**src/rtl/inst_mem_loader_pkg.sv**
```systemverilog
// Shared controller definitions: instruction opcodes, field layout and loader FSM states.
// The decoder and the loader both import this so opcode values live in one place.
package inst_mem_loader_pkg;

  typedef enum logic [3:0] {
    OP_NOP            = 4'd0,
    OP_LDMEM          = 4'd1,
    OP_STMEM          = 4'd2,
    OP_RDBUF          = 4'd3,
    OP_WRBUF          = 4'd4,
    OP_GENADDR_HI     = 4'd5,
    OP_GENADDR_LO     = 4'd6,
    OP_LOOP           = 4'd7,
    OP_BLOCK_END      = 4'd8,
    OP_BASE_ADDR      = 4'd9,
    OP_PU_BLOCK_START = 4'd10,
    OP_COMPUTE_R      = 4'd11,
    OP_COMPUTE_I      = 4'd12
  } opcode_t;

  // Instruction word layout, MSB first: [31:28] [27:21] [20:16] [15:0]
  typedef struct packed {
    logic [3:0]  op_code;
    logic [6:0]  op_spec;
    logic [4:0]  loop_id;
    logic [15:0] immediate;
  } inst_fields_t;

  typedef enum logic [1:0] {
    ST_IDLE,
    ST_LOAD,
    ST_PU_SKIP,
    ST_DONE
  } loader_state_t;

endpackage

```
**src/rtl/inst_mem_loader.sv**
```systemverilog
// Streams instruction words into imem, parsing opcodes on the fly so the load
// stops on the last-block marker, the requested word count, or a full memory.
module inst_mem_loader
  import inst_mem_loader_pkg::*;
#(
  parameter int unsigned IMEM_ADDR_W = 10,
  parameter int unsigned INST_W      = 32,
  parameter int unsigned OP_CODE_W   = 4,
  parameter int unsigned IMM_WIDTH   = 16,
  parameter int unsigned BLK_CNT_W   = 8
) (
  input  logic                   clk,
  input  logic                   reset,
  input  logic                   start,
  input  logic [IMEM_ADDR_W:0]   num_words,
  input  logic [INST_W-1:0]      s_data,
  input  logic                   s_valid,
  output logic                   s_ready,
  output logic                   imem_write_req,
  output logic [IMEM_ADDR_W-1:0] imem_write_addr,
  output logic [INST_W-1:0]      imem_write_data,
  output logic                   done,
  output logic [IMEM_ADDR_W:0]   load_count,
  output logic [BLK_CNT_W-1:0]   block_count,
  output logic                   err_no_last,
  output logic                   err_overflow
);

  loader_state_t          state, state_next;
  logic [IMEM_ADDR_W-1:0] wr_ptr;
  logic [IMEM_ADDR_W:0]   num_words_q;
  logic [IMM_WIDTH-1:0]   skip_cnt;
  logic [OP_CODE_W-1:0]   op_code;
  logic [IMM_WIDTH-1:0]   immediate;
  logic                   accept;
  logic                   is_block_end, is_pu_start;
  logic                   term_last, term_count, term_full;

  assign op_code      = s_data[INST_W-1 -: OP_CODE_W];
  assign immediate    = s_data[IMM_WIDTH-1:0];
  assign accept       = s_valid && s_ready;
  assign is_block_end = (op_code == OP_CODE_W'(OP_BLOCK_END));
  assign is_pu_start  = (op_code == OP_CODE_W'(OP_PU_BLOCK_START));

  // Termination candidates for the word on the stream; only meaningful on accept.
  assign term_last  = (state == ST_LOAD) && is_block_end && immediate[0];
  assign term_count = ((load_count + (IMEM_ADDR_W+1)'(1)) == num_words_q);
  assign term_full  = &wr_ptr;

  always_ff @(posedge clk) begin
    if (!reset) state <= ST_IDLE;
    else        state <= state_next;
  end

  always_comb begin
    state_next = state;
    unique case (state)
      ST_IDLE: begin
        if (start) state_next = (num_words == '0) ? ST_DONE : ST_LOAD;
      end
      ST_LOAD: begin
        if (accept) begin
          if (term_last || term_count || term_full) state_next = ST_DONE;
          else if (is_pu_start)                     state_next = ST_PU_SKIP;
        end
      end
      ST_PU_SKIP: begin
        if (accept) begin
          if (term_count || term_full) state_next = ST_DONE;
          else if (skip_cnt == '0)     state_next = ST_LOAD;
        end
      end
      ST_DONE: state_next = ST_IDLE;
      default: state_next = ST_IDLE;
    endcase
  end

  always_comb begin
    s_ready = 1'b0;
    done    = 1'b0;
    unique case (state)
      ST_LOAD, ST_PU_SKIP: s_ready = 1'b1;
      ST_DONE:             done    = 1'b1;
      default: ;
    endcase
  end

  always_ff @(posedge clk) begin
    if (!reset) begin
      wr_ptr          <= '0;
      num_words_q     <= '0;
      skip_cnt        <= '0;
      load_count      <= '0;
      block_count     <= '0;
      err_no_last     <= 1'b0;
      err_overflow    <= 1'b0;
      imem_write_req  <= 1'b0;
      imem_write_addr <= '0;
      imem_write_data <= '0;
    end else begin
      imem_write_req <= accept;
      if ((state == ST_IDLE) && start) begin
        wr_ptr       <= '0;
        num_words_q  <= num_words;
        load_count   <= '0;
        block_count  <= '0;
        err_overflow <= 1'b0;
        err_no_last  <= (num_words == '0);
      end
      if (accept) begin
        imem_write_addr <= wr_ptr;
        imem_write_data <= s_data;
        wr_ptr          <= wr_ptr + IMEM_ADDR_W'(1);
        load_count      <= load_count + (IMEM_ADDR_W+1)'(1);
        if ((state == ST_LOAD) && is_block_end && !(&block_count))
          block_count <= block_count + BLK_CNT_W'(1);
        // Count-reached outranks memory-full, so overflow only flags when count did not also hit.
        if (!term_last && (term_count || term_full))
          err_no_last <= 1'b1;
        if (!term_last && !term_count && term_full)
          err_overflow <= 1'b1;
        if ((state == ST_LOAD) && is_pu_start)
          skip_cnt <= immediate;
        else if (state == ST_PU_SKIP)
          skip_cnt <= skip_cnt - IMM_WIDTH'(1);
      end
    end
  end

endmodule
```
**config.mk**
```make
export PLATFORM = ihp-sg13g2
export DESIGN_NAME = inst_mem_loader
export DESIGN_NICKNAME = d
export VERILOG_FILES = /design/src/rtl/inst_mem_loader_pkg.sv /design/src/rtl/inst_mem_loader.sv
export SDC_FILE = /design/constraint.sdc
export NUM_CORES = 1
export LEC_CHECK = 0
export ABC_AREA = 1
export BUFFER_PORTS_ARGS = -buffer_cell sg13g2_buf_2
export CORE_MARGIN = 25
export CORE_UTILIZATION = 49
export DETAILED_ROUTE_END_ITERATION = 10
export PLACE_DENSITY = 0.74
export SYNTH_ARGS = -nofsm -noshare
export SYNTH_HDL_FRONTEND = slang
export SYNTH_SLANG_ARGS = --single-unit
```
**constraint.sdc**
```tcl
create_clock -name clk -period 2.2 [get_ports clk]
set_input_delay 0.33 -clock clk [delete_from_list [all_inputs] [get_ports clk]]
set_output_delay 0.33 -clock clk [all_outputs]
set_load 0.02 [all_outputs]
```
==> qor.yml, run 1 <==
placed_design:
  place_congestion: 0.554
  port_buffers: 112
  dp_slack_ps: 186
  hpwl_um: 15900
  placed_cells: 851
grt:
  grt_max_degree: 17
  grt_pass1_wl_um: 30300
  antenna_found_initial: 0
  overflow: 0
  first_global_vias: 4639
  grt_util_all_layers_pct: 7.32
timing:
  fin_setup_tns_ps: 0
  drv_fanout: 1
  max_freq_mhz: 507
  finalSetupViolCount: 0
  period_needed_ps: 1970
  holdWs_ps: 176
  worst_clock_skew_ps: 4.18
  slew_headroom_pct: 89.6
  hold_viol_final: 0
  drv_slew: 0
  period_share_pct: 89.6
  setup_slack_ps: 228
  worst_pin_slew_ps: 260
  rsz0062_at_grt: "no"
synth:
  seq_area_frac_synth_pct: 53.5
  ys_ff_latch: 103
  synth.distinct_cells: 28
  syn_area_per_cell_um2: 15.0
  synthCells: 629
  ys_warn_count: 1
  syn_area_mm2: 0.00943
run:
  max_cap_viol_count: 0
final_layout:
  nNetsFinal: 919
  final_cells: 879
  nFillCells: 1024
  drive_gt1_share_pct: 16.0
  syn_to_final_growth_pct: 23.8
  n_antenna_cell: 0
hold_path:
  hold_path.class: "input port to flop"
worst_setup_path:
  critPathCaptureType: "flop"
  cp.arrival_ps: 2180
  start_kind: "flop"
  timing.critical_path.required_ps: 2410
  critPathKind: "flop to flop"
  crit_fanout: 8
die:
  num_rows: 36
  core_area_mm2: 0.0188
  die_h_um: 189
  start_util_pct: 50.1
  num_tap_cells: 0
  die_x_um: 189
  die_area_mm2: 0.0356
  io_pins: 113
clock_network:
  cts_root_buffer: "buf_4"
  clk_pin_slew_ps: 40
  cts.sinks: 103
  clock_latency_ps: 340
  cts_buffer_depth: 2
  cts_tree: "built"
  postCtsHoldBufs: 0
  numCtsBuffers: 17
  htreeDepth: 4
detailed_routing:
  drtIter0Drc: 290
  vias: 4739
  ant_nets: 0
  routedWlPerCell_um: 22.1
  via_per_inst: 5.39
  dr.pass1.iters: 4
  wl_um: 19400
  drc: 0
outcome:
  status: "complete, but fails checks"
  violations: "max-fanout violations"
pwr:
  irDropWorstVdd_uv: 5250
  p_per_area_mw_per_mm2: 425
  p_leak_nw: 494
-- final timing paths --
kind	from	to	slack [ps]	depth (start not counted)
min reg2reg	imem_write_addr[1]$_SDFFE_PN0P_	imem_write_addr[1]$_SDFFE_PN0P_	280	2
min	s_data[12]	imem_write_data[12]$_SDFFE_PN0P_	180	3
max	load_count[0]$_SDFFE_PN0P_	state[1]$_SDFFE_PN0P_	230	13
max reg2reg	load_count[0]$_SDFFE_PN0P_	state[1]$_SDFFE_PN0P_	230	13
-- cell usage after synthesis --
master	n	area (um2)
nand3_1	14	127
a21o_1	3	38.1
dfrbpq_1	103	5050
buf_8	2	47.2
nor2_2	3	32.7
nor2_1	43	312
a21oi_1	90	816
nor2b_1	6	54.4
nand3b_1	3	38.1
o21ai_1	85	771
and3_1	1	12.7
inv_1	103	561
a221oi_1	7	102
nor3_2	5	81.6
nand2_1	73	530
nand4_1	5	54.4
nor4_1	2	21.8
buf_4	1	14.5
nand2_2	2	21.8
tiehi	1	7.26
and2_1	2	18.1
xor2_1	2	29.0
a22oi_1	10	108
buf_1	30	218
nand2b_1	5	45.4
buf_2	1	9.07
xnor2_1	12	174
nor3_1	15	136
-- state kept, by name, indices dropped and copies added, names as in the netlist --
name / count
imem_write_data: 32
skip_cnt: 16
load_count: 11
num_words_q: 11
imem_write_addr: 10
wr_ptr: 10
block_count: 8
state: 2
err_no_last: 1
err_overflow: 1
imem_write_req: 1
-- logic make-up after synthesis --
logic type / after synthesis / share of synthesized area, %
other: 1 / 0.0770
buffers and inverters: 137 / 9.01
AO/OA/AOI/OAI: 195 / 19.5
flip-flops: 103 / 53.5
AND/OR/NAND/NOR: 179 / 15.8
XOR/XNOR: 14 / 2.16
-- what timing repair did --
action / 4_1_cts / 5_1_grt
setup buffers: 0 / 2
endpoints found under the setup margin: 0 / 2
resized for setup: 0 / 0
-- cell type report --
class | count | area, um2 | area share (%)
clock inverter | 9 | 49.0 | 0.420
tie | 103 | 748 | 6.40
clock buffer | 17 | 392 | 3.36
timing repair buffer | 156 | 1350 | 11.6
multi-input combinational | 388 | 3530 | 30.2
inverter | 103 | 561 | 4.80
sequential | 103 | 5050 | 43.2
-- layout by cell type, fill, tap and decap left out --
| cell | n |
|---|---|
| buf_2 | 113 |
| inv_1 | 112 |
| dfrbpq_1 | 103 |
| tiehi | 103 |
| a21oi_1 | 90 |
| o21ai_1 | 85 |
| nand2_1 | 73 |
| nor2_1 | 43 |
| buf_1 | 42 |
| buf_8 | 17 |
| nor3_1 | 15 |
| nand3_1 | 14 |
| xnor2_1 | 12 |
| a22oi_1 | 10 |
| a221oi_1 | 7 |
| nor2b_1 | 6 |
| nor3_2 | 5 |
| nand2b_1 | 5 |
| nand4_1 | 5 |
| a21o_1 | 3 |
| nor2_2 | 3 |
| nand3b_1 | 3 |
| and2_1 | 2 |
| xor2_1 | 2 |
| nand2_2 | 2 |
| nor4_1 | 2 |
| and3_1 | 1 |
| buf_4 | 1 |
-- through the flow --
stage	total power [mW]	instance area, um2	utilization [%]
finish	4.96	11700	62.1
global route	5.18	11700	62.1
CTS	4.98	11600	61.9
detailed placement	3.97	11200	59.5
global placement	3.94	11200	59.5
floorplan	3.64	10200	-
-- where the power goes --
group	total, mW	internal [mW]	switching [mW]
Sequential	2.97	2.87	0.0960
Clock	1.01	0.561	0.452
Combinational	0.977	0.341	0.636
Total	4.96	3.77	1.18
-- critical path: stages, from the launching register on --
cell      delay (ps)
dfrbpq_1         300
nand2_2           90
nor3_2           120
nand4_1          230
nor3_2           150
buf_8            110
xnor2_1          120
xnor2_1          120
nand3_1          200
nand2_2          110
nor2_2            60
nor2_2            70
nand3_1           80
a21oi_1           80
-- per-layer routing --
layer   up-vias  global-route usage (%)  wire [um]
Metal5        -                       0          0
Metal3       93                    11.1       8190
Metal4        0                  0.0496        375
Metal2     2110                    19.1      10900
Metal1     2536                       -          -
(Power assumes the default switching activity.)
==> run 2: changes to the inputs <==
--- a/config.mk
+++ b/config.mk
@@ -10,6 +10,7 @@
 export CORE_MARGIN = 25
 export CORE_UTILIZATION = 49
 export DETAILED_ROUTE_END_ITERATION = 10
+export GPL_TIMING_DRIVEN = 0
 export PLACE_DENSITY = 0.74
 export SYNTH_ARGS = -nofsm -noshare
 export SYNTH_HDL_FRONTEND = slang
==> run 2 against run 1 <==
- the run still ends with max-fanout violations unresolved
- critical path type unchanged
- hold slack better by 13 ps
- register-to-register slack worse by 50 ps
- via count is 5.6% higher
==> qor.yml, run 2 (synthesis gave the netlist of run 1 again) <==
outcome:
  status: "complete, but fails checks"
  violations: "max-fanout violations"
hold_path:
  hold_path.class: "input port to flop"
  holdPathEnd: "imem_write_data[15]$_SDFFE_PN0P_"
  min_path_cells: 3
  hp-start: "s_data[15]"
detailed_routing:
  ant_nets: 0
  vias: 5004
  drc: 0
  metal2Wirelength_um: 11900
  metal3_length_um: 9080
  wl_um: 21800
  routedWlPerCell_um: 24.2
  drtIter0Drc: 346
  dr.pass1.iters: 4
  via_per_inst: 5.54
  wl_metal4_um: 882
placed_design:
  place_congestion: 0.559
  port_buffers: 111
  dp_slack_ps: 104
  hpwl_um: 18000
  placed_cells: 874
  placed_area_mm2: 0.0114
timing:
  drv_fanout: 1
  fin_setup_tns_ps: 0
  max_freq_mhz: 495
  period_share_pct: 91.8
  worst_pin_slew_ps: 256
  slew_headroom_pct: 89.8
  rsz0062_at_grt: "no"
  worst_clock_skew_ps: 4.17
  period_needed_ps: 2020
  hold_viol_final: 0
  drv_slew: 0
  finalSetupViolCount: 0
  setup_slack_ps: 181
  holdWs_ps: 189
pwr:
  p_leak_nw: 480
  p_total_mw: 5.06
  irDropWorstVdd_uv: 4730
  p_per_area_mw_per_mm2: 426
die:
  die_h_um: 189
  io_pins: 113
  num_tap_cells: 0
  die_x_um: 189
  core_area_mm2: 0.0188
  num_rows: 36
  die_area_mm2: 0.0356
  start_util_pct: 50.1
final_layout:
  final_util_pct: 63.1
  n_antenna_cell: 0
  nNetsFinal: 943
  fin_area_mm2: 0.0119
  largestRegisters: "imem_write_data: 32 flops, skip_cnt: 16 flops"
  syn_to_final_growth_pct: 26.0
  nFillCells: 1021
  drive_gt1_share_pct: 15.8
  regMostFlops: "imem_write_data"
  final_cells: 903
  largest_reg_flops: 32
  final_cell_mix: "inv_1, buf_2, dfrbpq_1, tiehi, a21oi_1"
grt:
  grt_util_all_layers_pct: 8.21
  grt_pass1_wl_um: 33500
  grt_max_degree: 17
  first_global_vias: 5031
  antenna_found_initial: 0
  overflow: 0
run:
  max_cap_viol_count: 0
clock_network:
  postCtsHoldBufs: 0
  cts.sinks: 103
  cts_resized: 0
  cts_tree: "built"
  clk_pin_slew_ps: 40
  cts_setup_buffers: 0
  cts_root_buffer: "buf_4"
  numCtsBuffers: 17
  clock_latency_ps: 340
  cts_buffer_depth: 2
  htreeDepth: 4
worst_setup_path:
  reg2reg_to: "state[1]$_SDFFE_PN0P_"
  worstReg2RegStart: "load_count[0]$_SDFFE_PN0P_"
  cp.arrival_ps: 2230
  critPathCaptureType: "flop"
  reg2regPathDepth: 14
  timing.critical_path.required_ps: 2410
  startpoint: "load_count[0]$_SDFFE_PN0P_"
  crit_path_max_incr_delay_ps: 240
  crit_fanout: 7
  path_cells: "buf_8 -> nand2_2 -> nor3_2 -> nand4_1 -> nor3_2 -> xnor2_1 -> xnor2_1 -> nand3_1 -> buf_4 -> nand2_2 -> nor2_2 -> nor2_2 -> nand3_1 -> a21oi_1"
  critPathKind: "flop to flop"
  r2r_slack_ps: 180
  critPathSlowestCell: "nand4_1"
  start_kind: "flop"
[run 2: changes by cell type in the layout (fill, tap and decap cells not counted), sizes merged]
cell | previous run | this run
buf | 173 | 197
[run 2: area by class of cell]
type                       instances  area, um2  area share [%]
sequential                       103       5050            42.5
multi-input combinational        388       3530            29.7
timing repair buffer             146       1270            10.7
tie                              103        748            6.29
inverter                         103        561            4.72
clock buffer                      17        392            3.30
buffer                            34        288            2.43
clock inverter                     9       49.0           0.412
[run 2: how the worst max path moves through the flow]
stage / to / cells past startpoint
floorplan: state[0]$_SDFFE_PN0P_ / 14
global placement: skip_cnt[14]$_SDFFE_PN0P_ / 12
detailed placement: skip_cnt[6]$_SDFFE_PN0P_ / 13
CTS: state[1]$_SDFFE_PN0P_ / 13
global route: state[1]$_SDFFE_PN0P_ / 14
finish: state[1]$_SDFFE_PN0P_ / 14
[run 2: layer usage]
layer,share of wire (%),global-route usage [%],vias up
Metal1,-,-,2583
Metal2,54,21.5,2245
Metal3,42,12.3,172
Metal4,4.0,0.124,4
Metal5,0.046,0,-
[run 2: critical path, delay by kind of cell (launching register included)]
family                    cells  cell delay [ps]
and+or+nand+nor               9             1040
xor gates and xnor gates      2              350
DFF                           1              220
buffers and inverters         2              200
AOI/OAI and AO/OA             1               90
[run 2: power by group]
part	switching, mW	total [mW]	internal, mW
registers	0.0885	2.96	2.87
logic	0.694	1.07	0.380
clock network	0.460	1.02	0.562
total	1.24	5.06	3.81
